[config.mk]
export PLATFORM = ihp-sg13g2
export DESIGN_NAME = mux2_vector_sequencer
export DESIGN_NICKNAME = d
export VERILOG_FILES = /design/src/rtl/mux2_vector_sequencer.sv
export SDC_FILE = /design/constraint.sdc
export NUM_CORES = 1
export LEC_CHECK = 0
export BUFFER_PORTS_ARGS = -buffer_cell sg13g2_buf_2
export CAP_MARGIN = 10
export CORE_MARGIN = 20
export CORE_UTILIZATION = 56
export CTS_CLUSTER_SIZE = 8
export DETAILED_ROUTE_END_ITERATION = 8
export HOLD_SLACK_MARGIN = 0.1
export PLACE_DENSITY = 0.8
export SLEW_MARGIN = 30
export SYNTH_ARGS = -nofsm -noshare
export SYNTH_HDL_FRONTEND = slang
export SYNTH_SLANG_ARGS = --single-unit
[constraint.sdc]
create_clock -name clk -period 1.6 [get_ports clk]
set_input_delay 0.08 -clock clk [delete_from_list [all_inputs] [get_ports clk]]
set_output_delay 0.08 -clock clk [all_outputs]
set_load 0.03 [all_outputs]
[src/rtl/mux2_vector_sequencer.sv]
// mux2_vector_sequencer
//   Self-test sequencer for a 2:1 mux (c = s ? b : a). It steps the mux
//   inputs through all eight {s,a,b} combinations. Each vector is held for
//   HOLD_CYCLES cycles, and mux_c is sampled on the last cycle of each hold.
//   The sequencer then reports a pass/fail verdict, an error count and the
//   first failing vector index.
//
// Parameters
//   HOLD_CYCLES : cycles each vector is held on the mux inputs (2..255)
//
// Ports
//   clk       in   system clock, rising edge
//   rst_n     in   asynchronous active-low reset
//   start     in   run request, honoured only in IDLE or DONE
//   mux_c     in   output of the mux under test
//   mux_a     out  mux data input a
//   mux_b     out  mux data input b
//   mux_s     out  mux select
//   busy      out  vectors are being applied
//   done      out  run finished; held until next accepted start or reset
//   pass      out  done with zero mismatches
//   err_count out  mismatching vectors in the current/last run (0..8)
//   fail_vec  out  first mismatching vector index (0 when none)
//   vec_idx   out  index of the vector currently driven
module mux2_vector_sequencer #(
  parameter int unsigned HOLD_CYCLES = 4
) (
  input  logic       clk,
  input  logic       rst_n,
  input  logic       start,
  input  logic       mux_c,
  output logic       mux_a,
  output logic       mux_b,
  output logic       mux_s,
  output logic       busy,
  output logic       done,
  output logic       pass,
  output logic [3:0] err_count,
  output logic [2:0] fail_vec,
  output logic [2:0] vec_idx
);

  typedef enum logic [1:0] {IDLE, RUN, DONE} state_e;

  localparam logic [7:0] HOLD_LAST = 8'(HOLD_CYCLES - 1);

  state_e     state_q;
  logic [7:0] hold_q;
  logic [2:0] vec_q;
  logic [3:0] err_q;
  logic [2:0] fail_q;
  logic       mux_a_q, mux_b_q, mux_s_q;
  logic       busy_q, done_q, pass_q;

  logic       exp_c;
  logic       sample;
  logic       mismatch;
  logic [3:0] err_d;
  logic [2:0] vec_d;

  // Expected value comes from the registered mux inputs, which have been
  // stable for the whole hold window at the sampling edge.
  always_comb begin
    exp_c    = mux_s_q ? mux_b_q : mux_a_q;
    sample   = (hold_q == HOLD_LAST);
    mismatch = sample && (mux_c != exp_c);
    err_d    = err_q + {3'b000, mismatch};
    vec_d    = vec_q + 3'd1;
  end

  always_ff @(posedge clk or negedge rst_n) begin
    if (!rst_n) begin
      state_q <= IDLE;
      hold_q  <= '0;
      vec_q   <= '0;
      err_q   <= '0;
      fail_q  <= '0;
      mux_a_q <= 1'b0;
      mux_b_q <= 1'b0;
      mux_s_q <= 1'b0;
      busy_q  <= 1'b0;
      done_q  <= 1'b0;
      pass_q  <= 1'b0;
    end else begin
      case (state_q)
        RUN: begin
          if (sample) begin
            err_q <= err_d;
            if (mismatch && (err_q == 4'd0)) begin
              fail_q <= vec_q;
            end
            hold_q <= '0;
            if (vec_q != 3'd7) begin
              vec_q   <= vec_d;
              mux_s_q <= vec_d[2];
              mux_a_q <= vec_d[1];
              mux_b_q <= vec_d[0];
            end else begin
              // Last vector: verdict uses the count including this sample.
              state_q <= DONE;
              busy_q  <= 1'b0;
              done_q  <= 1'b1;
              pass_q  <= (err_d == 4'd0);
              mux_s_q <= 1'b0;
              mux_a_q <= 1'b0;
              mux_b_q <= 1'b0;
            end
          end else begin
            hold_q <= hold_q + 8'd1;
          end
        end
        default: begin
          // IDLE and DONE accept start identically; results are held otherwise.
          if (start) begin
            state_q <= RUN;
            hold_q  <= '0;
            vec_q   <= '0;
            err_q   <= '0;
            fail_q  <= '0;
            mux_s_q <= 1'b0;
            mux_a_q <= 1'b0;
            mux_b_q <= 1'b0;
            busy_q  <= 1'b1;
            done_q  <= 1'b0;
            pass_q  <= 1'b0;
          end
        end
      endcase
    end
  end

  assign mux_a     = mux_a_q;
  assign mux_b     = mux_b_q;
  assign mux_s     = mux_s_q;
  assign busy      = busy_q;
  assign done      = done_q;
  assign pass      = pass_q;
  assign err_count = err_q;
  assign fail_vec  = fail_q;
  assign vec_idx   = vec_q;

endmodule

## Word level (Yosys, flattened, before mapping)

Index checks and enable logic that the tools add are counted.

| operators by class | value |
|---|---|
| $add $sub $neg | 3 |
| mux-type cells | 38 |
| reductions and logical operators | 9 |
| equality and inequality tests | 8 |

Operators by type and width:

| cell | number |
|---|---|
| $mux W8 | 3 |
| $mux W1 | 21 |
| $mux W3 | 7 |
| $mux W4 | 3 |
| $reduce_and A3 Y1 | 3 |
| $add A8 B1 Y8 const B | 1 |
| $eq A8 B2 Y1 const B | 1 |
| $logic_not A4 Y1 | 2 |
| $mux W2 | 4 |
| $ne A2 B2 Y1 const B | 4 |
| $add A4 B1 Y4 | 1 |
| $add A3 B1 Y3 const B | 1 |
| $ne A3 B3 Y1 const B | 1 |
| $eq A2 B1 Y1 const B | 1 |
| $logic_and A1 B1 Y1 | 2 |
| $reduce_and A2 Y1 | 1 |
| $reduce_bool A2 Y1 | 1 |
| $ne A1 B1 Y1 | 1 |

| storage, ports and cells | value |
|---|---|
| bits in registers | 26 |
| bits of input ports | 4 |
| output and inout port bits | 16 |
| logic and storage cells | 69 |

## Longest topological paths before layout

Gate-level depths: netlist of the first run.

| logic depth | value |
|---|---|
| depth after elaboration | 8 |
| depth in mapped cells | 7 |
| gate-level depth less buffers | 5 |

## Worst setup path before layout of the first run

No wires, ideal clock.

| path | value |
|---|---|
| kind | register to register |
| start point | register state_q[0] |
| end point | register fail_q[1] (netlist: fail_vec[1]) |
| period minus slack after synthesis | 1.309 ns |
| arrival | 1.191 ns |
| path buffers | 1 |
| data required time | 1.482 ns |
| stages on the path, launching flop included | 7 |
| setup time | 0.118 ns |
| path slack | 0.291 ns |
| cell sequence | dfrbpq_1 > nand2b_1 > buf_1 > nor4_2 > and2_1 > nand3b_1 > mux2_1 |

| between the ends | value |
|---|---|
| cells in the longest elaborated chain, start to end | 3 |
| elaborated cells on any way between the ends | 6 |
| those cells by class | 3 x eq/ne; 1 x mux; 2 x reduce/logical |

RTL lines:

| item | RTL line | text |
|---|---|---|
| from (decl) | 47 | `state_e state_q;` |
| from (signal assigned) | 73 | `state_q <= IDLE;` |
| from (signal assigned) | 100 | `state_q <= DONE;` |
| from (signal assigned) | 115 | `state_q <= RUN;` |
| $eq A2 B1 Y1 (*) | 85 | `case (state_q)` |
| $ne A2 B2 Y1 (no line) / $reduce_bool A2 Y1 (equally long branches) | - |  |
| $reduce_and A3 Y1 (no line) | - |  |
| to (signal assigned) | 90 | `fail_q <= vec_q;` |
| to (decl) | 51 | `logic [2:0] fail_q;` |

Every way passes the cells marked *; elsewhere a longest branch is shown, timed or not.
A chain may end at the register's enable or synchronous reset.

## Worst setup path in the final report of the first run

| path | value |
|---|---|
| start point | register hold_q[5] |
| end point | register fail_q[1] (netlist: fail_vec[1]) |

| between the ends | value |
|---|---|
| cells in the longest elaborated chain, start to end | 5 |
| elaborated cells on any way between the ends | 6 |
| those cells by class | 3 x eq/ne; 3 x reduce/logical |

RTL lines:

| item | RTL line | text |
|---|---|---|
| from (decl) | 48 | `logic [7:0] hold_q;` |
| from (signal assigned) | 109 | `hold_q <= hold_q + 8'd1;` |
| $eq A8 B2 Y1 (*) | 65 | `sample = (hold_q == HOLD_LAST);` |
| $logic_and A1 B1 Y1 | 66 | `mismatch = sample && (mux_c != exp_c);` |
| $logic_and A1 B1 Y1 | 89 | `if (mismatch && (err_q == 4'd0)) begin` |
| $ne A2 B2 Y1 (no line) | - |  |
| $reduce_and A3 Y1 (no line) (*) | - |  |

Marks and branches as above.

==> results by group, run 1 <==
Critical path
  – CP endpoint kind: flip-flop
  – Worst EP required: about 1.7 ns
  – Delay-heaviest family, CP: simple AND/OR/NAND/NOR gates
  – WS Path Type: flip-flop to flip-flop
  – Slowest-stage cell, CP: or4_1
  – Crit-path cells: or4_1 > nor4_2 > and2_1 > nand3b_1 > mux2_1
  – Largest stage delay, worst path: slightly below 0.3 ns
  – WP buf/inv: 0
  – CP arrival: about 1.5 ns
  – Crit Path Max Fanout: 6
  – Startpoint Class: flip-flop

Global route
  – Largest net degree at the start of global routing: 9
  – Initial antenna violation count: 0
  – Global-route wire length before repair: 6112 µm
  – GR Overflow Total: 0
  – Vias in the first global route: about 1,000
  – Gr usage total: 0.05144

Run
  – Max-Cap Viols: 0

Die
  – Initial Util: 0.6241
  – Die width: about 100 µm
  – CORE AREA: 3538 µm²
  – Die height: approximately 100 µm
  – Tap cells: 0
  – FP Rows: 15
  – Io pins: 20
  – Die area: around 11,000 µm²

STA
  – Max-fanout violation count: 0
  – Final Hold Vio Count: 0
  – Fin crit period: about 1.4 ns
  – Tcrit/Tclk final: 0.8853
  – Setup TNS: 0 ns
  – Unrepaired setup endpoints after global routing: false
  – Final setup fails: 0
  – Clk_skew: 0.008128 ns
  – Fin. max-slew vios: 0
  – Slew margin rel.: 0.8830
  – Tightest Pin Transition: roughly 0.29 ns
  – Hold WS: 0.3056 ns
  – Max Clock Freq: 0.7060 GHz

Clocking
  – Longest Clk Path Bufs: 2
  – CTS tree: built
  – Htree depth: 2
  – # clock sinks: 24
  – Clock Latency Late Sink: between 0.15 and 0.2 ns
  – Clk pin slew, worst setup/hold paths: roughly 0.060 ns
  – Root Buffer: buf_2
  – CTS buffer count: 5

Placement
  – HPWL Detailed: about 3000 µm
  – Placer Congestion: between 0.4 and 0.5
  – Placed cells: 150
  – Number of port buffers: 19
  – Cell Area, Placed: approximately 2400 µm²

Final layout
  – Nets@finish: approximately 160
  – Share of cells above drive strength 1: 0.1592
  – Area growth syn-to-layout: 12.49%
  – Design area: approximately 2500 µm²
  – Antenna cell count: 0
  – Post-Layout Cell Count: ~160

Logic synthesis
  – Cell taking the most area after synthesis: dfrbpq_1
  – Avg Inst Size Synth: ~17 µm²
  – Commonest cells in the netlist: dfrbpq_1 (24), o21ai_1 (19), a21oi_1 (8), nand2_1 (8)
  – Post-synth top area share: 0.5325
  – Synth Net Count: about 130
  – Netlist cell types: 24
  – Sequential fraction of the synthesis area: 0.5325
  – Area contributors post-synth: dfrbpq_1 (53%), o21ai_1 (7.8%), mux2_1 (4.1%)
  – Ys Warns: 1
  – Synthesized flop and latch total: 24
  – Most common cell in the netlist: dfrbpq_1
  – Post-synth top flop: dfrbpq_1
  – Synthesized area: 2208 µm²
  – Cells after synthesis: ~130

Power
  – Worst VDD drop: between 4000 and 5000 µV
  – Lkg Pwr: about 76 nW
  – Power Dens Cells: 792.6 nW/µm²
  – Power Total: between 0.0015 and 0.002 W

Routing
  – Iteration-0 DRC Markers: 36
  – Post-route ant nets: 0
  – Wire per inst: between 20 and 25 µm
  – Overall via count from detail_route: 1,034
  – Total Wirelength: 3816 µm
  – First-pass DRT Iterations: 4
  – Remaining DRCs: 0
  – DR vias/cell: roughly 6.6

Status
  – Status: completed

Hold path
  – Hold/Removal Path Class: flip-flop to flip-flop
-- placed cells by master (no fill, tap or decap), types with 3 or more instances in the layout --
cell      instances
and2_1            5
nor3_1            4
buf_1             9
and3_1            3
mux2_1            5
a21oi_1           8
inv_1             5
nand3_1           7
buf_2            24
a21o_1            6
o21ai_1          19
nor2_1            7
nand2_1           8
nand4_1           4
xnor2_1           3
dfrbpq_1         24
nand3b_1          3
-- cell type report --
| class | count | area (µm²) |
|---|---|---|
| Timing Repair Buffer | 30 | 270.3 |
| Multi-Input combinational cell | 93 | 965.3 |
| Sequential cell | 24 | 1176 |
| Fill cell | 181 | 1054 |
| Inverter | 5 | 27.22 |
| Clock buffer | 5 | 45.36 |
-- path summary, 6_finish.rpt --
path,startpoint,endpoint,slack [ns],cells after the start
min,hold_q[7],hold_q[7],0.31,1
max in group asynchronous,rst_n,state_q[1],0.69,4
max reg2reg,hold_q[5],fail_vec[1],0.18,5
max,hold_q[5],fail_vec[1],0.18,5
min in group asynchronous,rst_n,vec_idx[0],0.48,2
min reg2reg,hold_q[7],hold_q[7],0.31,1
-- cells by family (layout without fill, tap and decap cells) --
family                 after synthesis  after routing  synth area share
AND/OR/NAND/NOR                     51             51            0.2243
XOR/XNOR                             4              4           0.02629
AO/OA/AOI/OAI                       33             33            0.1454
flip-flops                          24             24            0.5325
multiplexers                         5              5           0.04108
buffers and inverters               10             40           0.03040
-- routing by layer --
metal / GRT usage / wire length, µm / vias to the layer above
Metal1: - / - / 531
Metal2: 0.1271 / 2025 / 485
Metal3: 0.08138 / 1691 / 18
Metal4: 0.003658 / 99 / 0
Metal5: 0 / 0 / -
-- what timing repair did --
item,4_1_cts,5_1_grt
endpoints found under the setup margin,0,0
hold buffers,1,1
endpoints found under the hold margin,1,4
setup buffers,0,0
gates resized for setup,0,0
-- worst reg2reg max path, delay by kind of cell (launching register included) --
family           cells  stage delay [ns]
AND/OR/NAND/NOR      4             0.91
multiplexers         1             0.18
flip-flops           1             0.22
-- power breakdown --
group,internal [W],switching (W)
clock network,0.0000624,0.000107
logic,0.000236,0.000354
registers,0.00108,0.000128
-- per-stage QoR --
stage / worst slack, ns / utilization
finish: 0.1835 / 0.7021
global route: 0.09973 / 0.7021
CTS: 0.2055 / 0.6974
detailed placement: 0.2306 / 0.6800
global placement: 0.2735 / 0.6800
floorplan: 0.2910 / -
-- state kept, by name, summed over array words and instances (netlist names) --
name,count
err_count,4
fail_vec,3
hold_q,8
mux_a,1
mux_b,1
mux_s,1
pass,1
state_q,2
vec_idx,3
Power figures use the tool's default switching activity.
==> inputs of run 2 (changes only) <==
--- a/config.mk
+++ b/config.mk
@@ -5,14 +5,17 @@
 export SDC_FILE = /design/constraint.sdc
 export NUM_CORES = 1
 export LEC_CHECK = 0
+export ABC_AREA = 1
 export BUFFER_PORTS_ARGS = -buffer_cell sg13g2_buf_2
 export CAP_MARGIN = 10
 export CORE_MARGIN = 20
-export CORE_UTILIZATION = 56
+export CORE_UTILIZATION = 55
+export CTS_BUF_LIST = sg13g2_buf_16
 export CTS_CLUSTER_SIZE = 8
 export DETAILED_ROUTE_END_ITERATION = 8
 export HOLD_SLACK_MARGIN = 0.1
-export PLACE_DENSITY = 0.8
+export PLACE_DENSITY = 0.79
+export SKIP_LAST_GASP = 1
 export SLEW_MARGIN = 30
 export SYNTH_ARGS = -nofsm -noshare
 export SYNTH_HDL_FRONTEND = slang
==> results by group, run 2 <==
Final layout
  – Final-layout fill cell count: ~160
  – Antenna cell count: 0
  – Area of the multi-input gates: 841.9 µm²
  – Design area: about 2600 µm²
  – Register area: around 1200 µm²
  – Share of cells above drive strength 1: 0.2353
  – Commonest non-fill, non-tap cell in the layout: nand2_1
  – Commonest non-fill, non-tap cells in the layout: nand2_1 (30), dfrbpq_1 (24), buf_2 (19)
  – Nets@finish: roughly 180
  – Flip-flop count of the largest register after layout: 8
  – Top reg by flops: hold_q
  – Area growth syn-to-layout: 19.87%
  – Fin util: 0.7303

Power
  – Lkg Pwr: between 70 and 80 nW
  – Power Total: 0.002303 W
  – Worst VDD drop: 7180 µV
  – Power Dens Cells: between 800 and 900 nW/µm²

Routing
  – Overall via count from detail_route: ~1,000
  – WL Metal2: 2030 µm
  – First-pass DRT Iterations: 4
  – DR vias/cell: between 6 and 7
  – Total Wirelength: between 3000 and 4000 µm
  – Post-route ant nets: 0
  – Remaining DRCs: 0
  – Iteration-0 DRC Markers: 38
  – Wire per inst: around 22 µm
  – Routed wire length on Metal3: roughly 1600 µm
  – Metal4 wire length: 139 µm

Logic synthesis
  – Most common cell in the netlist: nand2_1
  – Cell taking the most area after synthesis: dfrbpq_1
  – Post-synth top area share: 0.5455
  – Commonest cells in the netlist: nand2_1 (30), dfrbpq_1 (24), inv_1 (18), o21ai_1 (16), nor2_1 (10)
  – Cells after synthesis: 142
  – Post-synth top flop: dfrbpq_1
  – Netlist cell types: 22
  – Sequential fraction of the synthesis area: 0.5455
  – Synth Net Count: about 150
  – Area contributors post-synth: dfrbpq_1 (55%), nand2_1 (10%), o21ai_1 (6.7%)
  – Ys Warns: 1
  – Avg Inst Size Synth: between 15 and 20 µm²
  – Synthesized area: between 2000 and 2500 µm²
  – Synthesized flop and latch total: 24

Clocking
  – Clock Latency Late Sink: 0.13 ns
  – Clk pin slew, worst setup/hold paths: roughly 0.020 ns
  – # clock sinks: 24
  – Root Buffer: buf_16
  – CTS resizes: 0
  – Htree depth: 2
  – Longest Clk Path Bufs: 2
  – Setup bufs post-CTS: 0
  – CTS buffer count: 5
  – CTS tree: built
  – CTS Hold Buffers Added: 0

Critical path
  – Startpoint Class: flip-flop
  – WS Path Type: flip-flop to flip-flop
  – CP endpoint kind: flip-flop
  – Worst EP required: around 1.6 ns
  – Crit Path Max Fanout: 8
  – CP arrival: between 1 and 1.5 ns

Placement
  – Post-placement worst setup slack: around 0.32 ns
  – Number of port buffers: 19
  – Cell Area, Placed: 2357 µm²
  – Placer Congestion: ~0.5
  – HPWL Detailed: between 2000 and 3000 µm

STA
  – Final setup fails: 0
  – Clk_skew: 0.001856 ns
  – Max-fanout violation count: 0
  – Max Clock Freq: ~0.77 GHz
  – Slew margin rel.: 0.8892
  – Fin. max-slew vios: 0
  – Fin crit period: 1.300 ns
  – Final WS setup: around 0.3 ns
  – Final Hold Vio Count: 0
  – Setup TNS: 0 ns
  – Tightest Pin Transition: ~0.28 ns
  – Unrepaired setup endpoints after global routing: false
  – Tcrit/Tclk final: 0.8123

Die
  – Tap cells: 0
  – Die area: ~11,000 µm²
  – Initial Util: 0.6092
  – Io pins: 20
  – FP Rows: 15
  – Die height: ~100 µm
  – CORE AREA: 3538 µm²
  – Die width: roughly 100 µm

Global route
  – Global-route wire length before repair: about 6000 µm
  – Gr usage total: 0.05291
  – Largest net degree at the start of global routing: 9
  – Initial antenna violation count: 0
  – Vias in the first global route: roughly 1,000
  – GR Overflow Total: 0

Hold path
  – Hold/Removal Path Class: input port to asynchronous set/reset pin

Status
  – Status: completed

Run
  – Max-Cap Viols: 0
[run 2: power by group]
group          total [W]  switching (W)  internal (W)
Sequential       0.00117      0.0000868       0.00108
Clock           0.000620       0.000166      0.000454
Combinational   0.000513       0.000334      0.000179
Total            0.00230       0.000586       0.00172
[run 2: stage by stage]
step	instances	hold slack, ns
after floorplan	142	0.1770
after global placement	165	0.2790
after detailed placement	165	0.2838
after CTS	170	0.1397
after global routing	170	0.1426
final	170	0.1424
[run 2: area by class of cell]
cell class	instances	area share
clock buffer	5	0.08778
inverter	23	0.05337
multi-input combinational	95	0.3258
sequential	24	0.4551
timing repair buffer	23	0.07795
[run 2: worst max-delay path, cell delays in order, from the launching register on]
cell and delay (ns):
dfrbpq_1 0.21, nand2_2 0.08, inv_2 0.05, nand2_2 0.05, nor2_2 0.10, inv_2 0.05, nor2_2 0.15, inv_2 0.07
nand2_2 0.05, buf_1 0.17, nand3_1 0.13, o21ai_1 0.06
[run 2: path summary, 6_finish.rpt]
path,startpoint,to,slack (ns),cells past startpoint
worst max-delay path,hold_q[0],mux_a,0.30,11
worst min-delay path,rst_n,err_count[1],0.14,1
worst max register to register,hold_q[0],mux_a,0.30,11
worst min register to register,fail_vec[0],fail_vec[0],0.29,2
max in group asynchronous,rst_n,fail_vec[2],0.96,3
min in group clk,start,hold_q[2],0.21,4
[run 2: cell families after synthesis]
family | Yosys count | share of synthesized area
XOR/XNOR | 3 | 0.02020
AO/OA/AOI/OAI | 28 | 0.1237
AND/OR/NAND/NOR | 64 | 0.2466
flip-flops | 24 | 0.5455
buffers and inverters | 23 | 0.06398
[run 2: per-layer routing]
| layer | global-route usage | vias up | share of wire |
|---|---|---|---|
| Metal2 | 0.1422 | 471 | 0.54 |
| Metal5 | 0 | - | 0 |
| Metal3 | 0.07797 | 25 | 0.43 |
| Metal1 | - | 532 | - |
| Metal4 | 0 | 0 | 0.037 |
